### config.mk
export PLATFORM = ihp-sg13g2
export DESIGN_NAME = fetch_ctrl_flat
export DESIGN_NICKNAME = d
export VERILOG_FILES = /design/src/rtl/fetch_ctrl_if.sv /design/src/rtl/fetch_ctrl.sv /design/src/flat_wrapper.sv
export SDC_FILE = /design/constraint.sdc
export NUM_CORES = 1
export LEC_CHECK = 0
export BUFFER_PORTS_ARGS = -buffer_cell sg13g2_buf_4
export CAP_MARGIN = 20
export CELL_PAD_IN_SITES_DETAIL_PLACEMENT = 1
export CELL_PAD_IN_SITES_GLOBAL_PLACEMENT = 1
export CORE_ASPECT_RATIO = 0.8
export CORE_MARGIN = 30
export CORE_UTILIZATION = 35
export DETAILED_ROUTE_END_ITERATION = 10
export PLACE_DENSITY = 0.81
export SKIP_LAST_GASP = 1
export SYNTH_ARGS = -nofsm -noshare
export SYNTH_HDL_FRONTEND = slang
export SYNTH_SLANG_ARGS = --single-unit
### constraint.sdc
create_clock -name CLK -period 1.3 [get_ports CLK]
set_input_delay 0.26 -clock CLK [delete_from_list [all_inputs] [get_ports CLK]]
set_output_delay 0.26 -clock CLK [all_outputs]
set_load 0.005 [all_outputs]
### src/rtl/fetch_ctrl_if.sv
`default_nettype none
// ============================================================================
//  Module   : fetch_ctrl_if
//  Purpose  : Loader, program-memory and decode-side signals of fetch_ctrl.
//             The master modport is the controller; the slave modport is the
//             environment (loader, memory, decode stage).
//  Revision : 1.0  initial release
// ============================================================================
interface fetch_ctrl_if #(
    parameter int AW = 5,
    parameter int DW = 32
);
    logic          ld_start;
    logic          ld_valid;
    logic [DW-1:0] ld_data;
    logic          ld_last;
    logic          ld_ready;
    logic          run_start;
    logic          br_taken;
    logic [AW-1:0] br_target;
    logic [AW-1:0] mem_addr;
    logic [DW-1:0] mem_wdata;
    logic          mem_write;
    logic [DW-1:0] mem_rdata;
    logic [DW-1:0] inst;
    logic [AW-1:0] inst_pc;
    logic          inst_valid;
    logic          inst_ready;
    logic          halted;
    logic          busy;

    modport master (
        input  ld_start, ld_valid, ld_data, ld_last, run_start,
               br_taken, br_target, mem_rdata, inst_ready,
        output ld_ready, mem_addr, mem_wdata, mem_write,
               inst, inst_pc, inst_valid, halted, busy
    );

    modport slave (
        output ld_start, ld_valid, ld_data, ld_last, run_start,
               br_taken, br_target, mem_rdata, inst_ready,
        input  ld_ready, mem_addr, mem_wdata, mem_write,
               inst, inst_pc, inst_valid, halted, busy
    );
endinterface
`default_nettype wire

### src/rtl/fetch_ctrl.sv
`default_nettype none
// ============================================================================
//  Module   : fetch_ctrl
//  Purpose  : Program counter / sequencer sharing the single instruction
//             memory port between the program loader and instruction fetch.
//             Supports load, run, branch redirect, stall and halt-on-opcode.
//  Revision : 1.0  initial release
// ============================================================================
module fetch_ctrl #(
    parameter int            AW        = 5,
    parameter int            DW        = 32,
    parameter logic [DW-1:0] HALT_WORD = 32'hFFFF_FFFF
) (
    input  wire logic    CLK,
    input  wire logic    RST,
    fetch_ctrl_if.master bus
);

    typedef enum logic [1:0] {
        ST_IDLE = 2'd0,
        ST_LOAD = 2'd1,
        ST_RUN  = 2'd2,
        ST_HALT = 2'd3
    } state_t;

    localparam logic [AW-1:0] c_PTR_MAX = '1;

    state_t        r_state;
    logic [AW-1:0] r_pc;
    logic [AW-1:0] r_ld_ptr;
    logic [DW-1:0] r_inst;
    logic [AW-1:0] r_inst_pc;
    logic          r_inst_valid;

    // Output slot is free this cycle (empty, or being consumed).
    logic w_slot_free;
    // Word at pc is the halt opcode.
    logic w_halt_hit;

    assign w_slot_free = !r_inst_valid || bus.inst_ready;
    assign w_halt_hit  = (bus.mem_rdata == HALT_WORD);

    // Sequencer: state, pointers and the registered instruction slot.
    always_ff @(posedge CLK) begin
        if (RST) begin
            r_state      <= ST_IDLE;
            r_pc         <= '0;
            r_ld_ptr     <= '0;
            r_inst       <= '0;
            r_inst_pc    <= '0;
            r_inst_valid <= 1'b0;
        end else begin
            unique case (r_state)
                ST_IDLE: begin
                    if (bus.ld_start) begin
                        r_state  <= ST_LOAD;
                        r_ld_ptr <= '0;
                    end else if (bus.run_start) begin
                        r_state <= ST_RUN;
                        r_pc    <= '0;
                    end
                end
                ST_LOAD: begin
                    if (bus.ld_valid) begin
                        // Pointer saturates at the top address; no wrap.
                        if (r_ld_ptr != c_PTR_MAX)
                            r_ld_ptr <= r_ld_ptr + 1'b1;
                        if (bus.ld_last || (r_ld_ptr == c_PTR_MAX))
                            r_state <= ST_IDLE;
                    end
                end
                ST_RUN: begin
                    if (bus.br_taken) begin
                        // Redirect wins over fetch and flushes the slot.
                        r_pc         <= bus.br_target;
                        r_inst_valid <= 1'b0;
                    end else if (w_slot_free) begin
                        if (w_halt_hit) begin
                            // Halt opcode is never issued; pc holds on it.
                            r_state      <= ST_HALT;
                            r_inst_valid <= 1'b0;
                        end else begin
                            r_inst       <= bus.mem_rdata;
                            r_inst_pc    <= r_pc;
                            r_inst_valid <= 1'b1;
                            r_pc         <= r_pc + 1'b1;
                        end
                    end
                end
                ST_HALT: begin
                    if (bus.inst_ready)
                        r_inst_valid <= 1'b0;
                    if (bus.ld_start) begin
                        r_state      <= ST_LOAD;
                        r_ld_ptr     <= '0;
                        r_inst_valid <= 1'b0;
                    end else if (bus.run_start) begin
                        r_state      <= ST_RUN;
                        r_pc         <= '0;
                        r_inst_valid <= 1'b0;
                    end
                end
                default: r_state <= ST_IDLE;
            endcase
        end
    end

    // Memory port mux: loader owns it in LOAD, fetch owns it in RUN.
    always_comb begin
        bus.mem_addr  = '0;
        bus.mem_wdata = '0;
        bus.mem_write = 1'b0;
        unique case (r_state)
            ST_LOAD: begin
                bus.mem_addr = r_ld_ptr;
                // A reset cycle must not commit a loader word.
                if (bus.ld_valid && !RST) begin
                    bus.mem_wdata = bus.ld_data;
                    bus.mem_write = 1'b1;
                end
            end
            ST_RUN:  bus.mem_addr = r_pc;
            default: bus.mem_addr = '0;
        endcase
    end

    assign bus.ld_ready   = (r_state == ST_LOAD);
    assign bus.halted     = (r_state == ST_HALT);
    assign bus.busy       = (r_state == ST_LOAD) || (r_state == ST_RUN);
    assign bus.inst       = r_inst;
    assign bus.inst_pc    = r_inst_pc;
    assign bus.inst_valid = r_inst_valid;

endmodule
`default_nettype wire

### src/flat_wrapper.sv
// flat-port wrapper written by rule: the top's interface ports become plain ports
module fetch_ctrl_flat 
#(
    parameter int            AW        = 5,
    parameter int            DW        = 32,
    parameter logic [DW-1:0] HALT_WORD = 32'hFFFF_FFFF
)
  (CLK, RST, bus_ld_start, bus_ld_valid, bus_ld_data, bus_ld_last, bus_run_start, bus_br_taken, bus_br_target, bus_mem_rdata, bus_inst_ready, bus_ld_ready, bus_mem_addr, bus_mem_wdata, bus_mem_write, bus_inst, bus_inst_pc, bus_inst_valid, bus_halted, bus_busy);
  fetch_ctrl_if #(.AW(AW), .DW(DW)) bus_i ();
  input  wire logic CLK;
  input  wire logic RST;
  input wire logic [$bits(bus_i.ld_start)-1:0] bus_ld_start;
  input wire logic [$bits(bus_i.ld_valid)-1:0] bus_ld_valid;
  input wire logic [$bits(bus_i.ld_data)-1:0] bus_ld_data;
  input wire logic [$bits(bus_i.ld_last)-1:0] bus_ld_last;
  input wire logic [$bits(bus_i.run_start)-1:0] bus_run_start;
  input wire logic [$bits(bus_i.br_taken)-1:0] bus_br_taken;
  input wire logic [$bits(bus_i.br_target)-1:0] bus_br_target;
  input wire logic [$bits(bus_i.mem_rdata)-1:0] bus_mem_rdata;
  input wire logic [$bits(bus_i.inst_ready)-1:0] bus_inst_ready;
  output wire logic [$bits(bus_i.ld_ready)-1:0] bus_ld_ready;
  output wire logic [$bits(bus_i.mem_addr)-1:0] bus_mem_addr;
  output wire logic [$bits(bus_i.mem_wdata)-1:0] bus_mem_wdata;
  output wire logic [$bits(bus_i.mem_write)-1:0] bus_mem_write;
  output wire logic [$bits(bus_i.inst)-1:0] bus_inst;
  output wire logic [$bits(bus_i.inst_pc)-1:0] bus_inst_pc;
  output wire logic [$bits(bus_i.inst_valid)-1:0] bus_inst_valid;
  output wire logic [$bits(bus_i.halted)-1:0] bus_halted;
  output wire logic [$bits(bus_i.busy)-1:0] bus_busy;
  assign bus_i.ld_start = bus_ld_start;
  assign bus_i.ld_valid = bus_ld_valid;
  assign bus_i.ld_data = bus_ld_data;
  assign bus_i.ld_last = bus_ld_last;
  assign bus_i.run_start = bus_run_start;
  assign bus_i.br_taken = bus_br_taken;
  assign bus_i.br_target = bus_br_target;
  assign bus_i.mem_rdata = bus_mem_rdata;
  assign bus_i.inst_ready = bus_inst_ready;
  assign bus_ld_ready = bus_i.ld_ready;
  assign bus_mem_addr = bus_i.mem_addr;
  assign bus_mem_wdata = bus_i.mem_wdata;
  assign bus_mem_write = bus_i.mem_write;
  assign bus_inst = bus_i.inst;
  assign bus_inst_pc = bus_i.inst_pc;
  assign bus_inst_valid = bus_i.inst_valid;
  assign bus_halted = bus_i.halted;
  assign bus_busy = bus_i.busy;
  fetch_ctrl #(.AW(AW), .DW(DW), .HALT_WORD(HALT_WORD)) u_core (.CLK(CLK), .RST(RST), .bus(bus_i));
endmodule
==> out/results.txt, run 1 <==
Metal3 GRT Util - 0.09934
largest net degree at the start of global routing - 9
Core Box Area - 14220 um^2
Initial Utilization - 0.3588
Worst Skew - 0.005162 ns
number of port buffers - 155
global routing usage on Metal2 - 0.1944
CTS tree - built
placed cell area - 8087 um^2
most common cell in the netlist - nand2_1
number of setup violations in the final report - 62
Metal4 Resource Use GR - 0
global-route wire length before repair - 25.75 mm
initial antenna violation count - 0
final-report max-slew violation count - 0
# Taps - 0
register bit total from synthesis - 50
synth unique cells - 32
worst hold start - bus_mem_rdata[0]
multi-input logic area - 2469 um^2
DRC - 0
Gate Count Post-Synth - 336
vias per cell - 5.040
die span in y - 168.0 um
final WL - 18.27 mm
failing checks - negative setup slack
Comb pwr share - 0.172
share of cells above drive strength 1 - 0.3581
total power draw - 3.349 mW
setup_tns - -2.980 ns
slowest CP cell - dfrbpq_2
antenna-violating nets left - 0
Clk Latency, worst-skew pair - 0.23 ns
max-fanout violation count - 0
Worst Path Required - 1.41 ns
Die Wd - 195.0 um
Reg area - 2453 um^2
DR WL/cell - 29.47 um
total routing usage reported by global routing - 0.07065
CTS Buf Count - 9
drt first-iter violations - 105
final period utilization - 1.070
Min Hold Slack - 0.1961 ns
Clk pwr share - 0.187
Die ar. - 32760 um^2
post-route cell area - 8925 um^2
Setup WS pre-CTS - -0.2477 ns
Pleak - 344.5 nW
RSZ-0062 raised after global routing - true
mapped cell area - 5104 um^2
Cells after DPL - 589
cell family with most CP delay - buffers and inverters
Hold Crit Class - in2reg
GP Congestion - 0.5545
crit path cell chain - buf_1, buf_8, nor2b_2, nand2b_1, a221oi_1, buf_4, buf_8, buf_8, nand2b_1, a21oi_2
Most Used Layer, Global Route - Metal2
Layout area overhead - 74.87%
Tightest Pin Transition - 0.2349 ns
Synth area leaders - dfrbpq_1 48%, a21oi_1 7.6%, nand2b_1 7.6%, nand2_1 7.3%, and2_1 6.4%
Yosys top cell area share - 0.4799
vias in the first global route - 3372
Switch Pwr - 0.6057 mW
Ys Warns - 1
slew margin rel. - 0.9063
number of buffer and inverter stages on the critical path - 5
vias - 3125
H-tree depth - 3
CTS Buffer Depth - 2
Non-Filler Instances - 620
fillers - 972
number of max-cap violations - 0
P_int - 2.743 mW
Fmax - 0.7191 GHz
switch share - 0.1809
post-synth top area cell - dfrbpq_1
synthesized area per cell - 15.19 um^2
clock slew at reported path FFs - 0.05 ns
startpoint types - register
first drt pass iteration count - 4
crit path kind - reg2reg
sequential area share after synthesis - 0.4799
crit-path max FO - 8
Nets - 693
final-report hold violation count - 0
clock sinks - 50
antenna diode count - 0
HPWL after DPL - 15.34 mm
origin of the critical flop-to-flop path - u_core.r_state[1]$_SDFFE_PP0P_
grt total ovfl - 0
worst setup margin - -0.09059 ns
CTS root buffer - buf_4
Main synth FF type - dfrbpq_1
max incr delay on CP - 0.21 ns
peak supply drop - 5.078 mV
Std-Cell Rows - 28
I/O pin count - 156
CP Capture Type - register
critical path arrival - 1.50 ns
Setup crit start - u_core.r_state[1]$_SDFFE_PP0P_
Layout Utilization - 0.6274
fin crit period - 1.391 ns
Synth top cells by count - 51 x nand2_1, 50 x dfrbpq_1, 43 x a21oi_1, 43 x nand2b_1, 36 x and2_1
Cell Pwr Density - 375.3 nW/um^2
register share of total power - 0.642
CP dominant cell by count - buf_8
status - finished, violations left
## power groups by stage
| stage | logic, mW | registers (mW) | clock network [mW] |
|---|---|---|---|
| 4_1_cts | 0.516 | 2.15 | 0.653 |
| 6_report | 0.576 | 2.15 | 0.625 |
| 5_1_grt | 0.618 | 2.15 | 0.703 |
| 3_5_place_dp | 0.480 | 2.18 | 0 |
| 3_3_place_gp | 0.466 | 2.18 | 0 |
| 2_1_floorplan | 0.182 | 2.17 | 0 |
## cell usage in the layout (no fill, tap or decap), drive strengths merged
master    n
nor3      1
nand3b    1
nor4      3
tiehi    50
and3      1
mux2      6
and2     36
a21o      6
a21oi    43
buf     249
nand3     5
dfrbpq   50
nand2b   43
nand2    51
and4      2
xnor2     1
nand4    12
o21ai     8
or4       1
nor2      8
a221oi    2
a22oi     8
or3       1
or2       1
inv      18
nor2b    10
xor2      3
## path summary, 6_finish.rpt
path                                                           end  slack (ns)  cells after the start
worst max register to register     u_core.bus.inst[4]$_SDFFE_PP0P_       -0.09                     10
worst min register to register  u_core.bus.inst_pc[3]$_SDFFE_PP0P_        0.31                      2
worst min-delay path               u_core.bus.inst[0]$_SDFFE_PP0P_        0.20                      3
worst max-delay path               u_core.bus.inst[4]$_SDFFE_PP0P_       -0.09                     10
## flip-flops by register name (all words and copies together), names as in the netlist
name / flops
u_core.r_state: 2
u_core.bus.inst: 32
u_core.r_ld_ptr: 5
u_core.bus.inst_pc: 5
u_core.r_pc: 5
u_core.bus.inst_valid: 1
## kinds of logic (layout without fill, tap and decap cells)
kind of cell    after synthesis  count (layout)  synth area share
simple gates                176             176            0.3075
compound gates               67              67            0.1283
flops                        50              50            0.4799
buf+inv                      32             267           0.05013
mux                           6               6           0.02133
xor+xnor                      4               4           0.01138
other cells                   1              50          0.001422
## area by class of cell
| class | instances | area share |
|---|---|---|
| clock inverter | 6 | 0.003659 |
| inverter | 12 | 0.007725 |
| tie | 50 | 0.04066 |
| clock buffer | 9 | 0.01464 |
| timing repair buffer | 240 | 0.3818 |
| sequential | 50 | 0.2749 |
| multi-input combinational | 253 | 0.2767 |
## routing by layer
layer   share of wire  vias up  routed length (um)
Metal1              -     1681                   -
Metal2           0.62     1418               11390
Metal3           0.37       26                6786
Metal4         0.0050        0                  92
Metal5              0        -                   0
## what timing repair did
item / CTS / global route
setup endpoints to repair: 39 / 77
endpoints found under the hold margin: 0 / 0
pin swaps: 28 / 10
resized for setup: 38 / 45
setup buffers: 9 / 9
hold buffers: 0 / 0
gates cloned: 0 / 0
## worst reg2reg max path, stage delays in order (launching register included)
cell and delay, ns:
dfrbpq_2 0.21, buf_1 0.09, buf_8 0.08, nor2b_2 0.13, nand2b_1 0.09, a221oi_1 0.17, buf_4 0.20, buf_8 0.09
buf_8 0.07, nand2b_1 0.09, a21oi_2 0.07
Power figures use the tool's default switching activity.
==> inputs of run 2 (changes only) <==
- MAX_ROUTING_LAYER: not set -> Metal4
==> run 2 against run 1 <==
  * The run still ends with negative setup slack unresolved
  * Total power about the same
  * Sequential cell count is the same
  * Combinational power is essentially flat
  * Worst hold slack about the same
  * Global-route usage grew 2.7 points
  * Setup slack about the same
  * Wire length shrank 0.22%
  * Critical path type unchanged
  * Largest power group unchanged
  * Highest routed layer unchanged
==> out/results.txt, run 2 (synthesis results as in run 1) <==
status - finished, violations left
failing checks - negative setup slack
Worst Skew - 0.007351 ns (+0.002189 ns)
# Taps - 0 (unchanged)
vias - 3133 (+0.26%)
Worst Path Required - 1.42 ns (about the same)
CTS Hold Bufs - 0 (unchanged)
final WL - 18.23 mm (-0.22%)
CTS Buffer Depth - 2 (unchanged)
Layout Utilization - 0.6274 (unchanged)
critical path arrival - 1.51 ns (about the same)
CP Capture Type - register
Initial Utilization - 0.3588 (unchanged)
Min Hold Slack - 0.1964 ns (+0.0002990 ns)
worst setup margin - -0.09036 ns (+0.0002267 ns)
Layout area overhead - 74.87% (unchanged)
startpoint types - register
Hold Crit Class - in2reg
Std-Cell Rows - 28 (unchanged)
final period utilization - 1.070 (about the same)
max FFs per register - 32 (unchanged)
clock slew at reported path FFs - 0.05 ns (about the same)
peak supply drop - 5.078 mV (about the same)
RSZ-0062 raised after global routing - true
Core Box Area - 14220 um^2 (unchanged)
global-route wire length before repair - 25.86 mm (+0.45%)
number of max-cap violations - 0 (unchanged)
slew margin rel. - 0.9068 (about the same)
final-report hold violation count - 0 (unchanged)
CTS tree - built
CTS root buffer - buf_4
most frequent cells in the layout - 145 x buf_4, 58 x buf_1, 50 x tiehi, 48 x dfrbpq_1, 45 x nand2_1
vias in the first global route - 3403 (+0.92%)
Tightest Pin Transition - 0.2336 ns (-0.001380 ns)
most common cell after layout, fill and taps aside - buf_4
I/O pin count - 156 (unchanged)
DRC - 0 (unchanged)
placed cell area - 8087 um^2 (unchanged)
DR WL Metal3 - 6.725 mm (-0.90%)
die span in y - 168.0 um (unchanged)
largest net degree at the start of global routing - 9 (unchanged)
GP Congestion - 0.6952 (+25%)
setup_tns - -2.783 ns (+0.1968 ns)
Metal4 wire length - 191 um (+110%)
crit-path max FO - 8 (unchanged)
Fmax - 0.7192 GHz (about the same)
grt total ovfl - 0 (unchanged)
antenna diode count - 0 (unchanged)
first drt pass iteration count - 4 (unchanged)
fillers - 972 (unchanged)
Die Wd - 195.0 um (unchanged)
DR WL/cell - 29.40 um (-0.22%)
total routing usage reported by global routing - 0.09813 (+0.02747)
CTS Buf Count - 9 (unchanged)
final-report max-slew violation count - 0 (unchanged)
Die ar. - 32760 um^2 (unchanged)
crit path kind - reg2reg
Clk Latency, worst-skew pair - 0.24 ns (about the same)
share of cells above drive strength 1 - 0.3581 (unchanged)
Pleak - 344.5 nW (unchanged)
Metal2 WL - 11.31 mm (-0.68%)
vias per cell - 5.053 (+0.26%)
Cell Pwr Density - 375.4 nW/um^2 (about the same)
top routing layer in use - Metal4
initial antenna violation count - 0 (unchanged)
H-tree depth - 3 (unchanged)
HPWL after DPL - 15.34 mm (unchanged)
clock sinks - 50 (unchanged)
Nets - 693 (unchanged)
total power draw - 3.351 mW (about the same)
post-route cell area - 8925 um^2 (unchanged)
number of setup violations in the final report - 63 (+1.6%)
R2R Setup Slk - -0.09 ns (about the same)
antenna-violating nets left - 0 (unchanged)
fin crit period - 1.390 ns (-0.0002267 ns)
drt first-iter violations - 91 (-13%)
number of port buffers - 155 (unchanged)
max-fanout violation count - 0 (unchanged)
## run 2: cell counts in the layout (fill, tap and decap cells not counted)
No cell type changed its count.
## run 2: final cells by class
| cell class | count | area, um^2 | share of cell area |
|---|---|---|---|
| clock buffer | 9 | 130.6 | 0.01464 |
| clock inverter | 6 | 32.66 | 0.003659 |
| inverter | 12 | 68.95 | 0.007725 |
| multi-input combinational | 253 | 2469 | 0.2767 |
| sequential | 50 | 2453 | 0.2749 |
| tie | 50 | 362.9 | 0.04066 |
| timing repair buffer | 240 | 3407 | 0.3818 |
## run 2: final timing paths
check,start,to,cells past startpoint
max,u_core.r_state[1]$_SDFFE_PP0P_,u_core.bus.inst[4]$_SDFFE_PP0P_,10
min,bus_mem_rdata[26],u_core.bus.inst[26]$_SDFFE_PP0P_,3
max reg2reg,u_core.r_state[1]$_SDFFE_PP0P_,u_core.bus.inst[4]$_SDFFE_PP0P_,10
min reg2reg,u_core.bus.inst[21]$_SDFFE_PP0P_,u_core.bus.inst[21]$_SDFFE_PP0P_,2
## run 2: per-layer routing
| metal | GRT usage | up-vias |
|---|---|---|
| Metal1 | - | 1682 |
| Metal2 | 0.1946 | 1409 |
| Metal3 | 0.09944 | 42 |
| Metal4 | 0 | 0 |
| Metal5 | - | - |
## run 2: what timing repair did
| item | 4_1_cts | 5_1_grt |
|---|---|---|
| setup buffers | 9 | 9 |
| gates cloned | 0 | 0 |
| endpoints found under the setup margin | 39 | 77 |
| pin swaps | 28 | 10 |
| gates resized for setup | 38 | 45 |
## run 2: critical path: stages (launching register included)
cell	delay (ns)
dfrbpq_2	0.21
buf_1	0.09
buf_8	0.08
nor2b_2	0.12
nand2b_1	0.09
a221oi_1	0.18
buf_4	0.20
buf_8	0.08
buf_8	0.07
nand2b_1	0.09
a21oi_2	0.07
## run 2: per-stage QoR
step,worst slack [ns],instances
global route,-0.1542,620
global placement,-0.1469,589
floorplan,0.08940,385
finish,-0.09036,620
CTS,-0.05721,613
detailed placement,-0.2477,589
## run 2: power by group
group          internal [mW]  switching [mW]  total [mW]
combinational          0.347           0.228       0.575
clock                  0.270           0.358       0.627
sequential              2.13          0.0212        2.15
